==> config.mk <==
export PLATFORM = ihp-sg13g2
export DESIGN_NAME = imem_arbiter_flat
export DESIGN_NICKNAME = d
export VERILOG_FILES = /design/src/rtl/imem_arbiter_if.sv /design/src/rtl/imem_arbiter.sv /design/src/flat_wrapper.sv
export SDC_FILE = /design/constraint.sdc
export NUM_CORES = 1
export LEC_CHECK = 0
export BUFFER_PORTS_ARGS = -buffer_cell sg13g2_buf_1
export CAP_MARGIN = 30
export CORE_MARGIN = 22
export CORE_UTILIZATION = 25
export DETAILED_ROUTE_END_ITERATION = 7
export PLACE_DENSITY = 0.69
export SYNTH_ARGS = -nofsm -noshare
export SYNTH_HDL_FRONTEND = slang
export SYNTH_SLANG_ARGS = --single-unit
==> constraint.sdc <==
create_clock -name clk -period 2.25 [get_ports clk]
set_clock_uncertainty 0.15 [all_clocks]
set_input_delay 0.1125 -clock clk [delete_from_list [all_inputs] [get_ports clk]]
set_output_delay 0.1125 -clock clk [all_outputs]
set_load 0.02 [all_outputs]
==> src/rtl/imem_arbiter_if.sv <==
// imem_arbiter_if: requester handshakes, read-return paths and memory-side signals of imem_arbiter.
interface imem_arbiter_if #(
    parameter int ADDR_W = 10,
    parameter int DATA_W = 32
);
    logic              f_req;
    logic [ADDR_W-1:0] f_addr;
    logic              f_gnt;
    logic              f_rvalid;
    logic [DATA_W-1:0] f_rdata;
    logic              d_req;
    logic [ADDR_W-1:0] d_addr;
    logic              d_gnt;
    logic              d_rvalid;
    logic [DATA_W-1:0] d_rdata;
    logic              mem_en;
    logic [ADDR_W-1:0] mem_addr;
    logic [DATA_W-1:0] mem_dout;
    logic              d_prio;
    modport master (
        output f_req, f_addr, d_req, d_addr, mem_dout,
        input  f_gnt, f_rvalid, f_rdata, d_gnt, d_rvalid, d_rdata, mem_en, mem_addr, d_prio
    );
    modport slave (
        input  f_req, f_addr, d_req, d_addr, mem_dout,
        output f_gnt, f_rvalid, f_rdata, d_gnt, d_rvalid, d_rdata, mem_en, mem_addr, d_prio
    );
endinterface

==> src/rtl/imem_arbiter.sv <==
// imem_arbiter: shares a single-ported instruction memory between fetch (F) and debug (D) readers,
// fetch-first with an anti-starvation escape for D and a fixed-latency tag pipeline for returns.
module imem_arbiter #(
    parameter int ADDR_W       = 10,
    parameter int DATA_W       = 32,
    parameter int RD_LATENCY   = 1,
    parameter int STARVE_LIMIT = 4
) (
    input logic         clk,
    input logic         reset,
    imem_arbiter_if.slave bus
);
    typedef enum logic {FPRI, DPRI} state_e;
    localparam int CNT_W = $clog2(STARVE_LIMIT + 1);
    state_e          state_q, state_d;
    logic [CNT_W-1:0] cnt_q, cnt_d;
    logic [RD_LATENCY-1:0] vld_q, prt_q;
    logic f_gnt, d_gnt, starve, at_limit;
    always_comb begin
        f_gnt    = ~reset & bus.f_req & (state_q == FPRI | ~bus.d_req);
        d_gnt    = ~reset & bus.d_req & ~f_gnt;
        starve   = state_q == FPRI & bus.d_req & ~d_gnt;
        at_limit = cnt_q == CNT_W'(STARVE_LIMIT - 1);
        state_d  = starve & at_limit ? DPRI : FPRI;
        cnt_d    = starve & ~at_limit ? cnt_q + 1'b1 : '0;
    end
    // Tag pipeline: bit 0 is the newest issue, bit RD_LATENCY-1 is the word returning now.
    always_ff @(posedge clk) begin
        if (reset) begin
            state_q <= FPRI;
            cnt_q   <= '0;
            vld_q   <= '0;
            prt_q   <= '0;
        end else begin
            state_q <= state_d;
            cnt_q   <= cnt_d;
            vld_q   <= RD_LATENCY'({vld_q, f_gnt | d_gnt});
            prt_q   <= RD_LATENCY'({prt_q, d_gnt});
        end
    end
    assign bus.f_gnt    = f_gnt;
    assign bus.d_gnt    = d_gnt;
    assign bus.mem_en   = f_gnt | d_gnt;
    assign bus.mem_addr = f_gnt ? bus.f_addr : d_gnt ? bus.d_addr : '0;
    assign bus.f_rvalid = ~reset & vld_q[RD_LATENCY-1] & ~prt_q[RD_LATENCY-1];
    assign bus.d_rvalid = ~reset & vld_q[RD_LATENCY-1] & prt_q[RD_LATENCY-1];
    assign bus.f_rdata  = bus.mem_dout;
    assign bus.d_rdata  = bus.mem_dout;
    assign bus.d_prio   = ~reset & state_q == DPRI;
endmodule

==> src/flat_wrapper.sv <==
// flat-port wrapper written by rule: the top's interface ports become plain ports
module imem_arbiter_flat 
#(
    parameter int ADDR_W       = 10,
    parameter int DATA_W       = 32,
    parameter int RD_LATENCY   = 1,
    parameter int STARVE_LIMIT = 4
)
  (clk, reset, bus_f_req, bus_f_addr, bus_d_req, bus_d_addr, bus_mem_dout, bus_f_gnt, bus_f_rvalid, bus_f_rdata, bus_d_gnt, bus_d_rvalid, bus_d_rdata, bus_mem_en, bus_mem_addr, bus_d_prio);
  imem_arbiter_if #(.ADDR_W(ADDR_W), .DATA_W(DATA_W)) bus_i ();
  input logic clk;
  input logic reset;
  input wire logic [$bits(bus_i.f_req)-1:0] bus_f_req;
  input wire logic [$bits(bus_i.f_addr)-1:0] bus_f_addr;
  input wire logic [$bits(bus_i.d_req)-1:0] bus_d_req;
  input wire logic [$bits(bus_i.d_addr)-1:0] bus_d_addr;
  input wire logic [$bits(bus_i.mem_dout)-1:0] bus_mem_dout;
  output wire logic [$bits(bus_i.f_gnt)-1:0] bus_f_gnt;
  output wire logic [$bits(bus_i.f_rvalid)-1:0] bus_f_rvalid;
  output wire logic [$bits(bus_i.f_rdata)-1:0] bus_f_rdata;
  output wire logic [$bits(bus_i.d_gnt)-1:0] bus_d_gnt;
  output wire logic [$bits(bus_i.d_rvalid)-1:0] bus_d_rvalid;
  output wire logic [$bits(bus_i.d_rdata)-1:0] bus_d_rdata;
  output wire logic [$bits(bus_i.mem_en)-1:0] bus_mem_en;
  output wire logic [$bits(bus_i.mem_addr)-1:0] bus_mem_addr;
  output wire logic [$bits(bus_i.d_prio)-1:0] bus_d_prio;
  assign bus_i.f_req = bus_f_req;
  assign bus_i.f_addr = bus_f_addr;
  assign bus_i.d_req = bus_d_req;
  assign bus_i.d_addr = bus_d_addr;
  assign bus_i.mem_dout = bus_mem_dout;
  assign bus_f_gnt = bus_i.f_gnt;
  assign bus_f_rvalid = bus_i.f_rvalid;
  assign bus_f_rdata = bus_i.f_rdata;
  assign bus_d_gnt = bus_i.d_gnt;
  assign bus_d_rvalid = bus_i.d_rvalid;
  assign bus_d_rdata = bus_i.d_rdata;
  assign bus_mem_en = bus_i.mem_en;
  assign bus_mem_addr = bus_i.mem_addr;
  assign bus_d_prio = bus_i.d_prio;
  imem_arbiter #(.ADDR_W(ADDR_W), .DATA_W(DATA_W), .RD_LATENCY(RD_LATENCY), .STARVE_LIMIT(STARVE_LIMIT)) u_core (.clk(clk), .reset(reset), .bus(bus_i));
endmodule
; ---- Word level (Yosys, flattened, before mapping)
; Index checks and enable logic that the tools add are counted.
[word_totals]
reg_bits = 6
in_bits = 56
out_inout_bits = 80
elab_cells = 32
[classes]
n_addsub = 1
n_eq_ne = 1
n_mux = 3
n_bitwise = 22
reduce_logical = 1
[op_table]
columns = cell, count
row1 = $mux 10, 2
row2 = $and 1x1->1, 12
row3 = $not 1->1, 8
row4 = $add 3x1->3 const B, 1
row5 = $eq 3x2->1 const B, 1
row6 = $or 1x1->1, 2
row7 = $reduce_or 2->1, 1
row8 = $mux 1, 1

; ---- Depth between registers and ports, before layout
; Gate-level depths: netlist of run 1.
[depth]
word_depth = 10
mapped_depth = 4
mapped_depth_nobuf = 3

; ---- Worst setup path after synthesis of run 1
; Ideal clock, no wire load.
[synth_path]
kind = reg2out
from = reg u_core.state_q
to = out bus_mem_addr[0]
t_arrival_ps = 609
path_slack_ps = 1379
stages_incl_launch_ff = 5
path_buffers = 1
path_cell_list = dfrbpq_1 -> nand2_1 -> nand3b_1 -> buf_4 -> o21ai_1
[synth_via]
elab_chain_len = 7
[synth_rtl]
columns = item, line
row1 = "start, declared", imem_arbiter.sv:15  ; state_e state_q, state_d;
row2 = "start signal, assigned", imem_arbiter.sv:35  ; state_q <= state_d;
row3 = $not 1->1 *, imem_arbiter.sv:20  ; f_gnt = ~reset & bus.f_req & (state_q == FPRI | ~bus.d_req);
row4 = $or 1x1->1 *, imem_arbiter.sv:20
row5 = $and 1x1->1 *, imem_arbiter.sv:20
row6 = $not 1->1, imem_arbiter.sv:21  ; d_gnt = ~reset & bus.d_req & ~f_gnt;
row7 = $and 1x1->1, imem_arbiter.sv:21
row8 = $mux 10, imem_arbiter.sv:44  ; assign bus.mem_addr = f_gnt ? bus.f_addr : d_gnt ? bus.d_addr : '0;
row9 = $mux 10 *, imem_arbiter.sv:44
row10 = "end, declared", flat_wrapper.sv:25  ; output wire logic [$bits(bus_i.mem_addr)-1:0] bus_mem_addr;
; Every way passes the cells marked *; elsewhere a longest branch is shown, timed or not.

; ---- Final worst setup path of run 1
[layout_path]
from = reg u_core.state_q
to = out bus_mem_addr[5]
; The elaborated chain is that of the path after synthesis.

==> Implementation_results.wiki, run 1 <==
{| class="wikitable"
! Metric !! Value
|-
| Post-route ant nets || 0
|-
| Yosys reg bits || 6
|-
| Routability congestion estimate || 0.530
|-
| Number of iterations in the first detailed-routing pass || 4
|-
| Switch Pwr || 52.4 uW
|-
| Power density normalized to cell area || 233 nW/um2
|-
| Worst reg-to-reg path cell count || 3
|-
| Vias per inst || 4.67
|-
| Count of inserted antenna diode cells || 0
|-
| Initial antenna violation count || 0
|-
| Worst Max-Slew Pin Slew || 0.232 ns
|-
| Largest net degree at the start of global routing || 9
|-
| Mean cell area of the mapped netlist || 10.0 um2
|-
| DP Area || around 1100 um2
|-
| Post-Route Setup TNS || 0 ns
|-
| Fraction of power spent switching nets || between 10% and 20%
|-
| Kind of critical path || reg2out
|-
| Leading post-synthesis cells by cell area || sg13g2_buf_1 (36%), sg13g2_dfrbpq_1 (23%), sg13g2_nand3_1 (7.1%)
|-
| Cell taking the most area after synthesis || sg13g2_buf_1
|-
| Core footprint || 4830 um2
|-
| NumNets Final || 169
|-
| HPWL after DPL || 2260 um
|-
| Global-route wire length before repair || 3740 um
|-
| Relative contribution of sequential cells to total power || 55.6%
|-
| Internal portion of total power || 213 uW
|-
| Worst supply voltage drop on vdd || about 1200 uV
|-
| Height of the die || approximately 120 um
|-
| Kind of start point of the critical path || flop
|-
| Later-pin clock latency in the skew report || 0.16 ns
|-
| Status || complete, no violations
|-
| Most used DFF post-synth || sg13g2_dfrbpq_1
|-
| Clock network fraction of design power || 27.3%
|-
| Die area || ~13000 um2
|-
| Setup crit end kind || output pin
|-
| Buffers from clock root to sink, at most || 2
|-
| Die width || 115 um
|-
| Share of the cycle needed by the critical path after routing || 57.0%
|-
| Total detailed-routing wirelength || 2510 um
|-
| Number of tap cells added at floorplan || 0
|-
| Leading post-synthesis cells by instance count || sg13g2_buf_1 (64), sg13g2_inv_1 (13), sg13g2_nand3_1 (10), sg13g2_o21ai_1 (10)
|-
| I/O pin count || 136
|-
| Post-CTS Resized || 0
|-
| Distinct cells, synth || 18
|-
| Clock tree from TritonCTS || built
|-
| Maximum frequency from static timing analysis || 780 MHz
|-
| Post-synth top area share || about 36%
|-
| Cell area after layout || ~1100 um2
|-
| Routed length per instance || ~23 um
|-
| DRC marker count from the first detailed-route iteration || 29
|-
| CP Data Arrival Time || 1.02 ns
|-
| Tmin final || 1.28 ns
|-
| Sequential element share of the synthesized area || 23.0%
|-
| Setup Buffers After CTS || 0
|-
| Worst-path fanout max || 6
|-
| Number of clock sinks seen by CTS || 6
|-
| Library cell with the highest instance count after synthesis || sg13g2_buf_1
|-
| Layout cell share with drive strength beyond 1 || 6.31%
|-
| Metal2 Usage GRT || 6.44%
|-
| RSZ-0062 raised after global routing || false
|-
| Most Crowded Layer GR || Metal2
|-
| Leak Pwr || 231 nW
|-
| Pins over their fanout limit || 0
|-
| Synthesis-to-finish area growth || -10.5%
|-
| Number of buffer cells added on primary ports || 39
|-
| Cell count after synthesis || 127
|-
| Number of CTS-inserted buffers || 3
|-
| Worst Path Required || 1.99 ns
|-
| Global Route Metal3 Usage || 4.25%
|-
| Clock edge transition at the registers on the reported setup and hold paths || 0.03 ns
|-
| Initial cell density of the core || 26.4%
|-
| Sum of overflow across all layers after global routing || 0
|-
| Worst min-delay path class || in2reg
|-
| Number of rows in the core area || 18
|-
| Max transition margin || between 90 and 100%
|-
| Root buffer cell || sg13g2_buf_4
|-
| Hold buffer count at cts || 0
|-
| Global Route Metal4 Usage || less than 1%
|-
| PnR Total Power || 266 uW
|-
| Fraction of power consumed by combinational cells || between 15 and 20%
|-
| Max cap viols || 0
|-
| Number of levels in the clock H-tree || 1
|-
| Hold Crit Depth || 2
|-
| Residual DRC count || 0
|-
| Setup violations, final || 0
|-
| Number of hold violations in the final report || 0
|-
| Count of warnings emitted by yosys || 1
|-
| Global routing usage summed across all routing layers || 2.64%
|-
| Routed via count || around 520
|-
| Cell area after synthesis || between 1000 and 1500 um2
|-
| Vias in the first global route || around 550
|-
| Count of pins over their slew limit || 0
|}
-- path summary, 6_finish.rpt --
path / end / slack, ns / startpoint
hold reg to reg: u_core.state_q / 0.11 / u_core.cnt_q[2]
hold / removal: u_core.vld_q / 0.03 / reset
setup / recovery: bus_mem_addr[5] / 0.97 / u_core.state_q
setup reg to reg: u_core.state_q / 1.39 / u_core.state_q
-- through the flow --
stage	hold slack, ns	instances	utilization [%]	worst slack (ns)
after detailed placement	0.0751	108	22.7	1.05
after global placement	0.0751	108	22.7	1.06
after CTS	0.0270	111	23.6	0.944
final	0.0331	111	23.6	0.967
after floorplan	0.0184	132	-	1.38
after global routing	0.0376	111	23.6	0.825
-- sequential cells by signal, summed over array words and instances, names as in the netlist --
| name | flops |
|---|---|
| u_core.vld_q | 1 |
| u_core.prt_q | 1 |
| u_core.cnt_q | 3 |
| u_core.state_q | 1 |
-- layout make-up --
class                           count  area (um2)
Multi-Input combinational cell     40         377
Sequential cell                     6         294
Timing Repair Buffer               43         312
Fill cell                         360        3690
Clock buffer                        3        43.5
Inverter                           13        70.8
Tie cell                            6        43.5
-- power groups by stage --
stage	combinational (mW)	clock, mW	sequential [mW]
2_1_floorplan	0.0876	0	0.149
3_3_place_gp	0.0461	0	0.149
3_5_place_dp	0.0463	0	0.149
4_1_cts	0.0465	0.0752	0.148
5_1_grt	0.0514	0.0799	0.148
6_report	0.0454	0.0727	0.148
-- routing by layer --
layer / routed length [um] / vias to the layer above / share of wire (%)
Metal1: - / 294 / -
Metal5: 0 / - / 0
Metal2: 1440 / 212 / 57
Metal3: 1050 / 12 / 42
Metal4: 25 / 0 / 1.0
-- critical path, stage by stage, from the launching register on --
cell	delay, ns
sg13g2_dfrbpq_1	0.18
sg13g2_nand2_1	0.04
sg13g2_nand3b_1	0.21
sg13g2_buf_1	0.18
sg13g2_o21ai_1	0.11
sg13g2_buf_1	0.14
-- cells in the final DEF (no fill, tap or decap), types with 3 or more instances in the layout --
master           netlist  final
sg13g2_dfrbpq_1        6      6
sg13g2_nand3_1        10     10
sg13g2_tiehi           1      6
sg13g2_o21ai_1        10     10
sg13g2_nor2_1          6      6
sg13g2_buf_4           1      3
sg13g2_nand2_1         3      3
sg13g2_inv_1          13     13
sg13g2_buf_1          64     43
-- cell families after synthesis --
family / after synthesis / synth area share, %
XOR/XNOR: 1 / 1.14
other: 1 / 0.569
buffers and inverters: 80 / 46.8
AND/OR/NAND/NOR: 29 / 21.3
AO/OA/AOI/OAI: 10 / 7.11
flip-flops: 6 / 23.0
No activity file was read; power rests on OpenSTA's default activity.
==> run 2: changes to the inputs <==
--- a/config.mk
+++ b/config.mk
@@ -10,7 +10,7 @@
 export CORE_MARGIN = 22
 export CORE_UTILIZATION = 25
 export DETAILED_ROUTE_END_ITERATION = 7
-export PLACE_DENSITY = 0.69
+export PLACE_DENSITY = 0.72
 export SYNTH_ARGS = -nofsm -noshare
 export SYNTH_HDL_FRONTEND = slang
 export SYNTH_SLANG_ARGS = --single-unit
==> constraint.sdc (replaced) <==
create_clock -name clk -period 1.15 [get_ports clk]
set_clock_uncertainty 0.15 [all_clocks]
set_input_delay 0.0575 -clock clk [delete_from_list [all_inputs] [get_ports clk]]
set_output_delay 0.0575 -clock clk [all_outputs]
set_load 0.02 [all_outputs]
==> Implementation_results.wiki, run 2 (same netlist as run 1, synthesis figures left out) <==
{| class="wikitable"
! Metric !! Value
|-
| Setup crit end kind || output pin
|-
| Routed length per instance || 29.8 um (+32%)
|-
| Height of the die || 115 um (unchanged)
|-
| Worst Path Required || 0.94 ns (-1.05 ns)
|-
| Initial cell density of the core || 26.4% (unchanged)
|-
| Number of clock sinks seen by CTS || 6 (unchanged)
|-
| NumNets Final || 204 (+21%)
|-
| Metal4 layer wire length in the routed design || 22 um (-12%)
|-
| Max cap viols || 0 (unchanged)
|-
| Worst hold margin || 0.113 ns (+0.0797 ns)
|-
| Routability congestion estimate || 0.534 (+0.72%)
|-
| RSZ-0062 raised after global routing || false
|-
| Core footprint || 4830 um2 (unchanged)
|-
| Number of tap cells added at floorplan || 0 (unchanged)
|-
| Share of the cycle needed by the critical path after routing || between 90% and 100%
|-
| Worst supply voltage drop on vdd || 2380 uV (+99%)
|-
| Register with the most flip-flops || u_core.cnt_q
|-
| Worst-path fanout max || 8 (+2)
|-
| Residual DRC count || 0 (unchanged)
|-
| Number of iterations in the first detailed-routing pass || 4 (unchanged)
|-
| Initial antenna violation count || 0 (unchanged)
|-
| Pins over their fanout limit || 0 (unchanged)
|-
| Max transition margin || 91.8% (+1.1 points)
|-
| Number of rows in the core area || 18 (unchanged)
|-
| Root buffer cell || sg13g2_buf_4
|-
| Post-route ant nets || 0 (unchanged)
|-
| Detailed-routed wire length on Metal3 || 1650 um (+57%)
|-
| Sum of overflow across all layers after global routing || 0 (unchanged)
|-
| Count of pins over their slew limit || 0 (unchanged)
|-
| Kind of start point of the critical path || flop
|-
| HPWL after DPL || 2310 um (+2.4%)
|-
| Post-route non-filler standard cell count || 146 (+32%)
|-
| Count of inserted antenna diode cells || 0 (unchanged)
|-
| Synthesis-to-finish area growth || 35.3%
|-
| Dpl cells || 109 (+0.93%)
|-
| Number of levels in the clock H-tree || 1 (unchanged)
|-
| DRC marker count from the first detailed-route iteration || 26 (-10%)
|-
| Global routing usage summed across all routing layers || 4.41% (+1.8 points)
|-
| Flip-flop count of the largest register, all copies and words added || 3 (unchanged)
|-
| Highest routed metal layer || Metal5
|-
| Status || complete, no violations
|-
| Die area || 13300 um2 (unchanged)
|-
| CP Data Arrival Time || 0.84 ns (-0.18 ns)
|-
| Metal2 Wirelength || 2670 um (+86%)
|-
| Setup violations, final || 0 (unchanged)
|-
| Maximum frequency from static timing analysis || ~950 MHz
|-
| Die width || 115 um (unchanged)
|-
| Layout cell share with drive strength beyond 1 || 8.22% (+1.9 points)
|-
| Total detailed-routing wirelength || 4350 um (+73%)
|-
| Clock tree from TritonCTS || built
|-
| Number of buffer cells added on primary ports || 39 (unchanged)
|-
| Clock edge transition at the registers on the reported setup and hold paths || 0.03 ns (about the same)
|-
| PnR Total Power || 681 uW (+160%)
|-
| Routed via count || 661 (+28%)
|-
| Largest net degree at the start of global routing || 9 (unchanged)
|-
| Commonest non-fill, non-tap cell in the layout || sg13g2_buf_1
|-
| Number of CTS-inserted buffers || 3 (unchanged)
|-
| Number of hold violations in the final report || 0 (unchanged)
|-
| Global-route wire length before repair || 6000 um (+60%)
|-
| Post-Route Setup TNS || 0 ns (unchanged)
|-
| Leak Pwr || 204 nW (-12%)
|-
| Worst min-delay path class || reg2reg
|-
| Buffers from clock root to sink, at most || 2 (unchanged)
|-
| Fill cells || 339 (-5.8%)
|-
| Vias per inst || 4.53 (-3.0%)
|-
| Later-pin clock latency in the skew report || 0.16 ns (about the same)
|-
| Kind of critical path || reg2out
|-
| Most frequent cells in the layout || sg13g2_buf_1 (39), sg13g2_dlygate4sd3_1 (33), sg13g2_inv_1 (13)
|-
| Power density normalized to cell area || 394 nW/um2 (+69%)
|-
| I/O pin count || 136 (unchanged)
|-
| Vias in the first global route || 668 (+22%)
|-
| Setup Buffers After CTS || 0 (unchanged)
|-
| Worst Max-Slew Pin Slew || 0.205 ns (-0.0266 ns)
|-
| Tmin final || 1.05 ns
|}
run 2: worst paths after layout:
| path | startpoint | to | slack (ns) | depth (start not counted) |
|---|---|---|---|---|
| worst max-delay path | u_core.state_q | bus_mem_addr[5] | 0.1 | 5 |
| worst min-delay path | u_core.cnt_q[2] | u_core.state_q | 0.11 | 1 |
| worst max register to register | u_core.state_q | u_core.state_q | 0.27 | 3 |
| worst min register to register | u_core.cnt_q[2] | u_core.state_q | 0.11 | 1 |
run 2: layout make-up:
class | instances | area (um2) | share of cell area [%]
Clock buffer | 3 | 43.5 | 2.52
Inverter | 13 | 70.8 | 4.10
Multi-Input combinational cell | 40 | 377 | 21.9
Sequential cell | 6 | 294 | 17.0
Tie cell | 6 | 43.5 | 2.52
Timing Repair Buffer | 78 | 896 | 51.9
run 2: power breakdown:
group	switching (mW)	internal, mW
Clock	0.0491	0.0949
Combinational	0.145	0.102
Sequential	0.00152	0.288
run 2: per-stage QoR:
stage               utilization [%]  setup slack [ns]  area, um2
floorplan                         -             0.334       1310
finish                         35.7            0.0976       1730
global route                   35.7            0.0233       1730
global placement               22.9             0.196       1110
detailed placement             22.9             0.195       1110
CTS                            35.3            0.0203       1710
run 2: worst max-delay path: stages, from the launching register on:
cell and delay, ns:
sg13g2_dfrbpq_1 0.19, sg13g2_nand2b_2 0.14, sg13g2_buf_8 0.10, sg13g2_nand3_1 0.07
sg13g2_o21ai_1 0.05, sg13g2_buf_1 0.14
run 2: what timing repair did:
action                                  4_1_cts  5_1_grt
endpoints found under the setup margin        0        9
resized for setup                             0        6
hold buffers                                 34        0
hold endpoints to repair                     65        0
run 2: layer usage:
| metal | track usage [%] | vias to the layer above |
|---|---|---|
| Metal1 | - | 363 |
| Metal2 | 11.7 | 286 |
| Metal3 | 6.50 | 10 |
| Metal4 | 0.0700 | 2 |
| Metal5 | 0 | - |
